### src/rtl/rv_wb_pkg.sv
// Shared types and constants for the register-file write-back path.
// Latency: n/a (declarations only).
// Backpressure: n/a.
package rv_wb_pkg;

    localparam int ADDR_W_DEF = 5;
    localparam int XLEN_DEF   = 32;
    localparam int REG_X0     = 0;

    // One pending register-file write: destination and value.
    typedef struct packed {
        logic [ADDR_W_DEF-1:0] rd;
        logic [XLEN_DEF-1:0]   data;
    } wb_req_t;

endpackage

### src/rtl/wb_fifo.sv
// Synchronous FIFO of pending write-back requests.
// Latency: a pushed entry becomes visible at head on the following cycle (no bypass).
// Backpressure: push is ignored while full, even when a pop occurs in the same cycle.
module wb_fifo
    import rv_wb_pkg::*;
#(
    parameter int DEPTH = 2
) (
    input  logic    clk,
    input  logic    rst_n,
    input  logic    push,
    input  wb_req_t din,
    input  logic    pop,
    output logic    full,
    output logic    empty,
    output wb_req_t head
);

    localparam int PW = $clog2(DEPTH);
    localparam int CW = PW + 1;

    wb_req_t           mem_q [DEPTH];
    logic    [PW-1:0]  wr_ptr_q, rd_ptr_q;
    logic    [CW-1:0]  count_q;
    logic              push_ok, pop_ok;

    assign full    = (count_q == CW'(DEPTH));
    assign empty   = (count_q == '0);
    assign push_ok = push && !full;
    assign pop_ok  = pop && !empty;
    assign head    = mem_q[rd_ptr_q];

    // Storage array: data only, no reset needed since occupancy gates visibility.
    always_ff @(posedge clk) begin
        if (push_ok) mem_q[wr_ptr_q] <= din;
    end

    // Pointers wrap naturally (power-of-two depth); the extra count bit tells full from empty.
    always_ff @(posedge clk or negedge rst_n) begin
        if (!rst_n) begin
            wr_ptr_q <= '0;
            rd_ptr_q <= '0;
            count_q  <= '0;
        end else begin
            if (push_ok) wr_ptr_q <= wr_ptr_q + 1'b1;
            if (pop_ok)  rd_ptr_q <= rd_ptr_q + 1'b1;
            case ({push_ok, pop_ok})
                2'b10:   count_q <= count_q + 1'b1;
                2'b01:   count_q <= count_q - 1'b1;
                default: count_q <= count_q;
            endcase
        end
    end

endmodule

### src/rtl/regfile_wb_arbiter.sv
// Merges ALU and buffered MUL/DIV results onto one register-file write port; tracks busy registers.
// Latency: ALU 1 cycle; MUL/DIV at least 2 cycles from handshake (buffer, then output register).
// Backpressure: ALU never stalls and wins the port; MUL/DIV waits in the buffer, md_ready = !full.
module regfile_wb_arbiter
    import rv_wb_pkg::*;
#(
    parameter int ADDR_W   = ADDR_W_DEF,
    parameter int XLEN     = XLEN_DEF,
    parameter int REGFILE  = 32,
    parameter int MD_DEPTH = 2
) (
    input  logic              clk,
    input  logic              rst_n,
    input  logic              alu_valid,
    input  logic [ADDR_W-1:0] alu_rd,
    input  logic [XLEN-1:0]   alu_data,
    input  logic              md_valid,
    output logic              md_ready,
    input  logic [ADDR_W-1:0] md_rd,
    input  logic [XLEN-1:0]   md_data,
    input  logic              issue_lock,
    input  logic [ADDR_W-1:0] issue_rd,
    input  logic [ADDR_W-1:0] rs1,
    input  logic [ADDR_W-1:0] rs2,
    output logic              rs1_busy,
    output logic              rs2_busy,
    output logic              we,
    output logic [ADDR_W-1:0] rd,
    output logic [XLEN-1:0]   write_data,
    output logic              waw_err
);

    wb_req_t              md_req, md_head;
    logic                 md_full, md_empty, md_push, md_pop;
    logic                 alu_eff, head_live;
    logic                 sel_we;
    logic [ADDR_W-1:0]    sel_rd;
    logic [XLEN-1:0]      sel_data;
    logic [REGFILE-1:0]   busy_q, busy_d;
    logic                 we_q, waw_q;
    logic [ADDR_W-1:0]    rd_q;
    logic [XLEN-1:0]      data_q;

    // Ready is held low during reset so nothing is accepted into a buffer being cleared.
    assign md_ready   = rst_n && !md_full;
    assign md_push    = md_valid && md_ready;
    assign md_req     = '{rd: md_rd, data: md_data};

    assign alu_eff    = alu_valid && (alu_rd != ADDR_W'(REG_X0));
    assign md_pop     = !alu_eff && !md_empty;
    assign head_live  = md_head.rd != ADDR_W'(REG_X0);

    wb_fifo #(.DEPTH(MD_DEPTH)) u_md_fifo (
        .clk   (clk),
        .rst_n (rst_n),
        .push  (md_push),
        .din   (md_req),
        .pop   (md_pop),
        .full  (md_full),
        .empty (md_empty),
        .head  (md_head)
    );

    // Port selection: ALU first, else buffer head; an x0 head is popped but produces no write.
    always_comb begin
        sel_we   = 1'b0;
        sel_rd   = alu_rd;
        sel_data = alu_data;
        if (alu_eff) begin
            sel_we = 1'b1;
        end else if (md_pop && head_live) begin
            sel_we   = 1'b1;
            sel_rd   = md_head.rd;
            sel_data = md_head.data;
        end
    end

    // Scoreboard next state: clear on selected pop, then set on issue so a same-cycle relock wins.
    always_comb begin
        busy_d = busy_q;
        if (md_pop && head_live) busy_d[md_head.rd] = 1'b0;
        if (issue_lock && (issue_rd != ADDR_W'(REG_X0))) busy_d[issue_rd] = 1'b1;
        busy_d[REG_X0] = 1'b0;
    end

    // Registered write port and scoreboard; address/data hold when nothing is selected.
    always_ff @(posedge clk or negedge rst_n) begin
        if (!rst_n) begin
            we_q   <= 1'b0;
            rd_q   <= '0;
            data_q <= '0;
            waw_q  <= 1'b0;
            busy_q <= '0;
        end else begin
            we_q   <= sel_we;
            waw_q  <= alu_eff && busy_q[alu_rd];
            busy_q <= busy_d;
            if (sel_we) begin
                rd_q   <= sel_rd;
                data_q <= sel_data;
            end
        end
    end

    assign rs1_busy   = busy_q[rs1];
    assign rs2_busy   = busy_q[rs2];
    assign we         = we_q;
    assign rd         = rd_q;
    assign write_data = data_q;
    assign waw_err    = waw_q;

endmodule

### config.mk
export PLATFORM = asap7
export DESIGN_NAME = regfile_wb_arbiter
export DESIGN_NICKNAME = d
export VERILOG_FILES = /design/src/rtl/rv_wb_pkg.sv /design/src/rtl/wb_fifo.sv /design/src/rtl/regfile_wb_arbiter.sv
export SDC_FILE = /design/constraint.sdc
export NUM_CORES = 1
export LEC_CHECK = 0
export BUFFER_PORTS_ARGS = -buffer_cell BUFx4_ASAP7_75t_R
export CAP_MARGIN = 20
export CORE_ASPECT_RATIO = 0.8
export CORE_MARGIN = 1
export CORE_UTILIZATION = 25
export CORNER = WC
export CTS_BUF_LIST = BUFx8_ASAP7_75t_R
export DETAILED_ROUTE_END_ITERATION = 7
export PLACE_DENSITY_LB_ADDON = 0.08
export REMOVE_ABC_BUFFERS = 1
export SLEW_MARGIN = 20
export SYNTH_ARGS = -nofsm -noshare
export SYNTH_HDL_FRONTEND = slang
export SYNTH_HIERARCHICAL = 1
export SYNTH_MINIMUM_KEEP_SIZE = 0
export SYNTH_SLANG_ARGS = --single-unit
### constraint.sdc
# times in ps, capacitances in fF
create_clock -name clk -period 1460 [get_ports clk]
set_clock_uncertainty 20 [all_clocks]
set_input_delay 73 -clock clk [delete_from_list [all_inputs] [get_ports clk]]
set_output_delay 73 -clock clk [all_outputs]
set_load 2 [all_outputs]
==> impl_metrics.toml, run 1 <==
[worst_setup_path]
ff2ff_setup_slack_ps = 617
worstRegToRegCells = 9
r2r_start = "u_md_fifo/rd_ptr_q"
cp_max_fo = 67
critPathKind = "flop to flop"
crit_path_end_kind = "flop"
arrival_ps = 882
r2r_end = "rd[1]"
cp.required_ps = 1499
critPathMostFrequentCell = "BUFx2"
worst_setup_path_start_kind = "flop"
cp_slowest_cell = "DFFASRHQNx1"
crit_family = "buffers and inverters"
crit_path_cell_trace = "BUFx5, NAND2x1, OA21x2, NOR3x1, AOI221x1, BUFx2, NOR2x1, BUFx2, AO221x1"
crit_buf_inv = 3
max_stage_delay_ps = 135

[power]
power.density_mw_per_mm2 = 3719
power_mw = 0.5076
p_int_mw = 0.3346
switchingPower_mw = 0.1716
vdd_drop_max_mv = 0.8075
pwr-share-comb_pct = 44.8
p_clk_share_pct = 14.9
p_seq_share_pct = 40.3
p_leak_nw = 1348
switching_share_pct = 33.80

[synth]
yosys.area_share.simple_pct = 18.41
synth_most_common_cell = "INVx1"
synth_warnings = 33
synth_top_cells_by_area = "DFFASRHQNx1 24%, DFFHQNx1 19%, NAND2x1 9.0%"
yosys_most_used_dff = "DFFHQNx1"
synth_top_area_cell = "DFFASRHQNx1"
ys_seq_area_share_pct = 43.02
synth_top_area_share_pct = 24.31
synthArstFlopShare_pct = 50.00
yosys.area_share.xor_xnor_pct = 0.2780
mappedNetlistArea_um2 = 115.4
synthAdderAreaFrac_pct = 0
synth_common_cells = "127 x INVx1, 119 x NAND2x1, 78 x OA21x2"
ys_ff_latch = 148
yosysUniqueCellTypes = 36
synth_cells = 878
synth_comb_area_leader = "compound AO/OA/AOI/OAI gates"
synth_area_per_cell_um2 = 0.1314
synth_compound_area_share_pct = 28.19

[floorplan]
die_w_um = 26.02
dieArea_um2 = 551.9
core_area_um2 = 453.1
core.rowCount = 70
num_io_pins = 136
initial_utilization_pct = 25.46
die_h_um = 21.21

[timing]
finalCritPeriodShare_pct = 57.72
hold_viol = 0
min_period_ps = 842.7
setup_tns_ps = 0
relSlewSlack_pct = 29.48
tightest_slew_ps = 225.7
slew_viol_final = 0
rsz0062_at_grt = "no"
setup_viol = 0
fmax_ghz = 1.187

[clock_network]
clkTransAtPathRegs_ps = 24
root_buffer = "BUFx8"
cts_tree = "built"
h-tree-depth = 4
clk_latency_ps = 93
clock_path_buffers = 2
cts_setup_buffers = 0
cts_sinks = 148
cts_inserted_buffers = 17

[hold_path]
min-delay-start = "md_data[18]"
hold_depth = 2
min_to = "u_md_fifo/mem_q[0][18]"
hp-class = "input pin to flop"

[layout]
multiInputGateArea_um2 = 54.09
final_nets = 1159
fin_cells = 1218
synthToLayoutAreaGrowth_pct = 18.30
antenna_cells = 0
finalCoreUtilization_pct = 30.12
fin_area_um2 = 136.5
regArea_um2 = 49.63
drive_gt1_share_pct = 34.23
filler_cell_count = 2230

[routing]
drt_iter0_markers = 156
drt-vias-per-instance = 6.947
wire_per_inst_um = 2.504
routed_wirelength_um = 3050
ant_nets = 0
vias = 8462
drc = 0
firstDrtPassIters = 4

[global_routing]
grt_pass1_wl_um = 4549
grt_pass1_vias = 7847
grt_max_degree = 68
gr-total-overflow = 0
grt_usage_pct = 6.685

[place]
io_buffer_count = 135
gp_congestion = 0.5634
place_hpwl_um = 2176
dpl_cell_area_um2 = 131.0
placed_cells = 1177

[status]
status = "completed"

[flow_run]
drv_cap = 0
-- how the worst max path moves through the flow --
stage,endpoint,slack [ps],cells past startpoint,startpoint
CTS,rd[1],593,9,u_md_fifo/rd_ptr_q
finish,rd[1],617,9,u_md_fifo/rd_ptr_q
global placement,rd[2],602,9,u_md_fifo/rd_ptr_q
global route,rd[2],560,9,u_md_fifo/rd_ptr_q
floorplan,rd[0],330,5,u_md_fifo/rd_ptr_q
detailed placement,rd[2],593,9,u_md_fifo/rd_ptr_q
-- power by group through the flow --
stage                     clock network [mW]  logic, mW  registers (mW)
final                                 0.0755      0.227           0.205
after global routing                  0.0801      0.242           0.208
after CTS                             0.0773      0.229           0.205
after detailed placement                   0      0.228           0.207
after global placement                     0      0.228           0.208
after floorplan                            0      0.174           0.209
-- registers in the layout, indices dropped and copies added, names as in the netlist --
signal	count
busy_q	31
rd	5
u_md_fifo/count_q	2
u_md_fifo/mem_q	74
u_md_fifo/rd_ptr_q	1
u_md_fifo/wr_ptr_q	1
waw_err	1
we	1
write_data	32
-- final cells by class --
| type | instances | share of cell area, % |
|---|---|---|
| clock buffers | 21 | 2.692 |
| multi-input cells | 545 | 39.63 |
| tie cells | 74 | 2.372 |
| clock inverters | 11 | 0.5341 |
| inverters | 128 | 4.113 |
| flip-flops and latches | 148 | 36.36 |
| well taps | 140 | 2.991 |
| repair buffers | 151 | 11.30 |
-- cells by family (layout without fill, tap and decap cells) --
kind of cell,count (synthesis),in the layout
compound gates,304,304
xor+xnor,2,2
buf+inv,183,311
flops,148,148
other cells,2,74
simple gates,239,239
-- timing repair --
action,CTS,global route
hold buffers,1,6
gates resized for setup,0,0
endpoints found under the setup margin,0,0
hold endpoints to repair,1,6
-- placed cells by master, fill, tap and decap left out, types with 2 or more instances in the layout --
master,instances
BUFx2,11
BUFx4,135
OA21x2,78
BUFx8,21
AO21x2,49
OR2x2,2
OA211x2,43
AOI21x1,3
XOR2x2,2
INVx2,4
OAI22x1,2
INVx1,130
BUFx12f,2
AO32x1,35
NAND2x1,119
INVx3,2
BUFx5,2
DFFASRHQNx1,74
AO221x1,4
OR3x1,28
AND3x1,18
OAI21x1,28
AND2x2,11
DFFHQNx1,74
NOR2x1,44
OR4x1,5
INVx4,2
AO21x1,57
TIEHIx1,74
AND4x1,9
-- metrics by stage --
step	hold slack (ps)	setup WS, ps
floorplan	24.75	329.7
global placement	77.32	602.3
detailed placement	77.04	593.4
CTS	1.361	593.0
global route	1.123	560.2
finish	5.876	617.3
-- layer usage --
metal / part of all wire [%] / GRT usage [%] / routed length [um]
M6: 0 / 0 / 0
M3: 44 / 11.94 / 1335
M7: 0 / 0 / 0
M5: 3.1 / 1.686 / 95
M4: 7.6 / 2.932 / 231
M2: 45 / 16.39 / 1386
No activity file was read; power rests on OpenSTA's default activity.
==> inputs of run 2 (changes only) <==
==> constraint.sdc (replaced) <==
# times in ps, capacitances in fF
create_clock -name clk -period 720 [get_ports clk]
set_clock_uncertainty 20 [all_clocks]
set_input_delay 36 -clock clk [delete_from_list [all_inputs] [get_ports clk]]
set_output_delay 36 -clock clk [all_outputs]
set_load 2 [all_outputs]
==> impl_metrics.toml, run 2 (synthesis results as in run 1) <==
[global_routing]
grt_pass1_wl_um = 4680
grt_max_degree = 54
grt_usage_pct = 6.871
use_m2_pct = 16.77
grt_pass1_vias = 8406
use_m4_pct = 2.336
grt.m3_usage_pct = 12.66
gr-total-overflow = 0
top_usage_layer = "M2"

[routing]
drt_iter0_markers = 213
wire_per_inst_um = 2.316
ant_nets = 0
drt-vias-per-instance = 6.758
vias = 9035
firstDrtPassIters = 4
routed_wirelength_um = 3096
drc = 0

[worst_setup_path]
cp_slowest_cell = "DFFASRHQNx1"
crit_path_end_kind = "flop"
cp_max_fo = 33
critPathKind = "flop to flop"
crit_buf_inv = 3
crit_path_cell_trace = "NAND2x1, OA21x2, NOR3x1, AOI221x1, BUFx2, AND4x1, INVx1, AO32x1, BUFx2"
arrival_ps = 689
max_stage_delay_ps = 149
crit_family = "buffers and inverters"
cp.required_ps = 786
worst_setup_path_start_kind = "flop"
critPathMostFrequentCell = "BUFx2"

[clock_network]
cts_inserted_buffers = 17
cts_resized = 0
clkTransAtPathRegs_ps = 24
clk_latency_ps = 94
cts_tree = "built"
h-tree-depth = 4
cts_setup_buffers = 0
cts-hold-fix-buffers = 122
clock_path_buffers = 2
cts_sinks = 148
root_buffer = "BUFx8"

[layout]
filler_cell_count = 2274
fin_cells = 1337
mostFrequentLayoutCells = "135 x BUFx4, 131 x INVx1, 126 x BUFx2, 119 x NAND2x1, 78 x OA21x2"
antenna_cells = 0
drive_gt1_share_pct = 40.69
fin_area_um2 = 144.9
largest_register_ffs = 74
top_register = "u_md_fifo/mem_q"
final_nets = 1278
synthToLayoutAreaGrowth_pct = 25.63
finalCoreUtilization_pct = 31.99
final_common_cell = "BUFx4"

[floorplan]
dieArea_um2 = 551.9
core.rowCount = 70
core_area_um2 = 453.1
num_io_pins = 136
die_h_um = 21.21
initial_utilization_pct = 25.46
die_w_um = 26.02

[timing]
setup_viol = 0
relSlewSlack_pct = 34.97
fmax_ghz = 1.607
setup_tns_ps = 0
slew_viol_final = 0
rsz0062_at_grt = "no"
finalCritPeriodShare_pct = 86.42
tightest_slew_ps = 208.1
min_period_ps = 622.2
hold_viol = 0

[power]
p_leak_nw = 1458
power.density_mw_per_mm2 = 7124
vdd_drop_max_mv = 1.595
power_mw = 1.032

[flow_run]
drv_cap = 0

[place]
place_hpwl_um = 2237
gp_congestion = 0.5651
placed_cells = 1183
io_buffer_count = 135
dpl_cell_area_um2 = 131.9

[hold_path]
hp-class = "input pin to asynchronous set/reset pin"

[status]
status = "completed"
-- run 2: cell count changes in the layout (fill, tap and decap cells not counted), sizes merged --
cell / previous run / this run
BUF: 172 / 289
INV: 139 / 141
-- run 2: metal layers --
| layer | vias up | routed length, um |
|---|---|---|
| M7 | - | 0 |
| M6 | 0 | 0 |
| M5 | 0 | 108 |
| M4 | 88 | 183 |
| M3 | 358 | 1391 |
| M2 | 5074 | 1413 |
| M1 | 3515 | - |
-- run 2: final timing paths --
path	slack, ps	end	cells after the start	start
max	98	busy_q[29]	9	u_md_fifo/rd_ptr_q
min	3	we	3	rst_n
max reg2reg	98	busy_q[29]	9	u_md_fifo/rd_ptr_q
min reg2reg	78	u_md_fifo/mem_q[1][10]	2	u_md_fifo/mem_q[1][10]
max in group asynchronous	604	busy_q[13]	3	rst_n
min in group clk	7	busy_q[31]	4	issue_rd[0]
-- run 2: final cells by class --
cell class | instances | area (um2) | area share, %
Multi-Input combinational cell | 545 | 54.09 | 37.32
Sequential cell | 148 | 49.63 | 34.24
Timing Repair Buffer | 270 | 24.10 | 16.63
Inverter | 128 | 5.613 | 3.873
Tap cell | 140 | 4.082 | 2.817
Clock buffer | 19 | 3.324 | 2.294
Tie cell | 74 | 3.237 | 2.233
Clock inverter | 13 | 0.8602 | 0.5935
-- run 2: stage by stage --
step                      worst slack, ps  hold WS (ps)
final                               97.76         3.285
after global routing                66.49         1.324
after CTS                           89.78         3.082
after detailed placement            118.1         47.73
after global placement              131.4         47.94
after floorplan                    -410.3        -12.25
-- run 2: report_power, final --
part / internal, mW / switching, mW / total [mW]
clock network: 0.0745 / 0.0733 / 0.148
logic: 0.259 / 0.210 / 0.470
registers: 0.346 / 0.0680 / 0.414
total: 0.679 / 0.352 / 1.03
-- run 2: tightest hold or removal path: stages --
cell   delay (ps)
BUFx2          19
BUFx4          35
BUFx5          74
==> inputs of run 3 (changes only) <==
==> constraint.sdc (replaced) <==
# times in ps, capacitances in fF
create_clock -name clk -period 610 [get_ports clk]
set_clock_uncertainty 20 [all_clocks]
set_input_delay 30.5 -clock clk [delete_from_list [all_inputs] [get_ports clk]]
set_output_delay 30.5 -clock clk [all_outputs]
set_load 2 [all_outputs]
==> impl_metrics.toml, run 3 (synthesis results as in run 1) <==
[global_routing]
grt_usage_pct = 6.835
use_m4_pct = 2.301
grt_pass1_wl_um = 4684
top_usage_layer = "M2"
use_m2_pct = 16.76
grt.m3_usage_pct = 12.49
gr-total-overflow = 0
grt_pass1_vias = 8399
grt_max_degree = 55

[flow_run]
drv_cap = 0

[floorplan]
core.rowCount = 70
die_w_um = 26.02
core_area_um2 = 453.1
num_io_pins = 136
dieArea_um2 = 551.9
die_h_um = 21.21
initial_utilization_pct = 25.46

[timing]
min_period_ps = 569.3
relSlewSlack_pct = 33.92
tightest_slew_ps = 211.4
slew_viol_final = 0
hold_viol = 0
fmax_ghz = 1.757
setup_viol = 0
rsz0062_at_grt = "no"
finalCritPeriodShare_pct = 93.33

[place]
gp_congestion = 0.5577
dpl_cell_area_um2 = 132.4
place_hpwl_um = 2267
io_buffer_count = 135

[hold_path]
min-delay-start = "alu_rd[3]"
hp-class = "input pin to flop"

[power]
p_seq_share_pct = 39.1
switchingPower_mw = 0.4146
vdd_drop_max_mv = 1.899
p_clk_share_pct = 15.6
pwr-share-comb_pct = 45.3
power.density_mw_per_mm2 = 8488
switching_share_pct = 33.37
p_int_mw = 0.8263
power_mw = 1.242
p_leak_nw = 1483

[layout]
final_nets = 1289
drive_gt1_share_pct = 41.56
fin_area_um2 = 146.4
synthToLayoutAreaGrowth_pct = 26.87
largest_register_ffs = 74
mostFrequentLayoutCells = "137 x BUFx2, 135 x BUFx4, 127 x INVx1, 119 x NAND2x1, 78 x OA21x2"
top_register = "u_md_fifo/mem_q"
antenna_cells = 0
final_common_cell = "BUFx2"

[routing]
firstDrtPassIters = 4
drt_iter0_markers = 207
drt-vias-per-instance = 6.749
drc = 0
ant_nets = 0
wire_per_inst_um = 2.292
routed_wirelength_um = 3090
vias = 9098

[worst_setup_path]
worstRegToRegCells = 9
arrival_ps = 611
cp_slowest_cell = "DFFASRHQNx1"
r2r_start = "u_md_fifo/rd_ptr_q"
r2r_end = "rd[2]"
cp_max_fo = 38
crit_path_end = "rd[2]"
max_stage_delay_ps = 92
crit_path_cell_trace = "BUFx2, OA21x2, NOR2x1, AOI221x1, BUFx6f, NOR2x1, BUFx5, AO221x1, BUFx2"
startpoint = "u_md_fifo/rd_ptr_q"
critPathKind = "flop to flop"
crit_path_end_kind = "flop"
worst_setup_path_start_kind = "flop"
ff2ff_setup_slack_ps = 41
cp.required_ps = 652

[clock_network]
cts_sinks = 148
clk_latency_ps = 92
cts_resized = 0
cts_setup_buffers = 0
clock_path_buffers = 2
cts_tree = "built"
root_buffer = "BUFx8"
clkTransAtPathRegs_ps = 25
cts_inserted_buffers = 17
h-tree-depth = 4

[status]
status = "completed"
-- run 3: area by class of cell --
cell class	instances	area, um2
Inverter	128	5.613
Tie cell	74	3.237
Clock inverter	8	0.5832
Clock buffer	24	4.199
Tap cell	140	4.082
Timing Repair Buffer	281	24.93
Sequential cell	148	49.63
Fill cell	2299	306.8
Multi-Input combinational cell	545	54.09
-- run 3: critical path, delay by kind of cell (launching register included) --
kind                   cells  cell delay (ps)
and+or+nand+nor            2               44
DFF                        1               92
AOI/OAI and AO/OA          3              158
buffers and inverters      4              220
-- run 3: what timing repair did --
action                                  CTS  global route
endpoints found under the setup margin    0             0
endpoints found under the hold margin   152             1
hold buffers                            125             1
-- run 3: through the flow --
| step | utilization, % | TNS [ps] | hold slack [ps] | setup WS [ps] | instances |
|---|---|---|---|---|---|
| global route | 32.30 | 0 | 1.741 | 9.391 | 1348 |
| detailed placement | 29.22 | 0 | 26.95 | 62.71 | 1190 |
| global placement | 29.13 | 0 | 26.37 | 65.57 | 1188 |
| floorplan | - | -24544 | -17.75 | -520.3 | 895 |
| finish | 32.30 | 0 | 6.273 | 40.71 | 1348 |
| CTS | 32.28 | 0 | 0.6988 | 34.05 | 1347 |
-- run 3: worst min-delay path by stage --
stage | end | slack, ps | depth (start not counted)
floorplan | busy_q[10] | -18 | 0
global placement | waw_err | 26 | 1
detailed placement | waw_err | 27 | 1
CTS | rd[3] | 0.7 | 3
global route | rd[3] | 2 | 3
finish | rd[3] | 6 | 3
-- run 3: per-layer routing --
layer  part of all wire (%)  wire, um
M7                        0         0
M6                        0         0
M5                      3.6       112
M4                      6.5       200
M3                       45      1376
M2                       45      1401
-- run 3: power groups by stage --
stage                     combinational, mW  sequential, mW  clock [mW]
final                                 0.563           0.486       0.193
after CTS                             0.569           0.487       0.197
after detailed placement              0.554           0.493           0
after global routing                  0.598           0.494       0.204
after global placement                0.550           0.494           0
after floorplan                       0.416           0.499           0
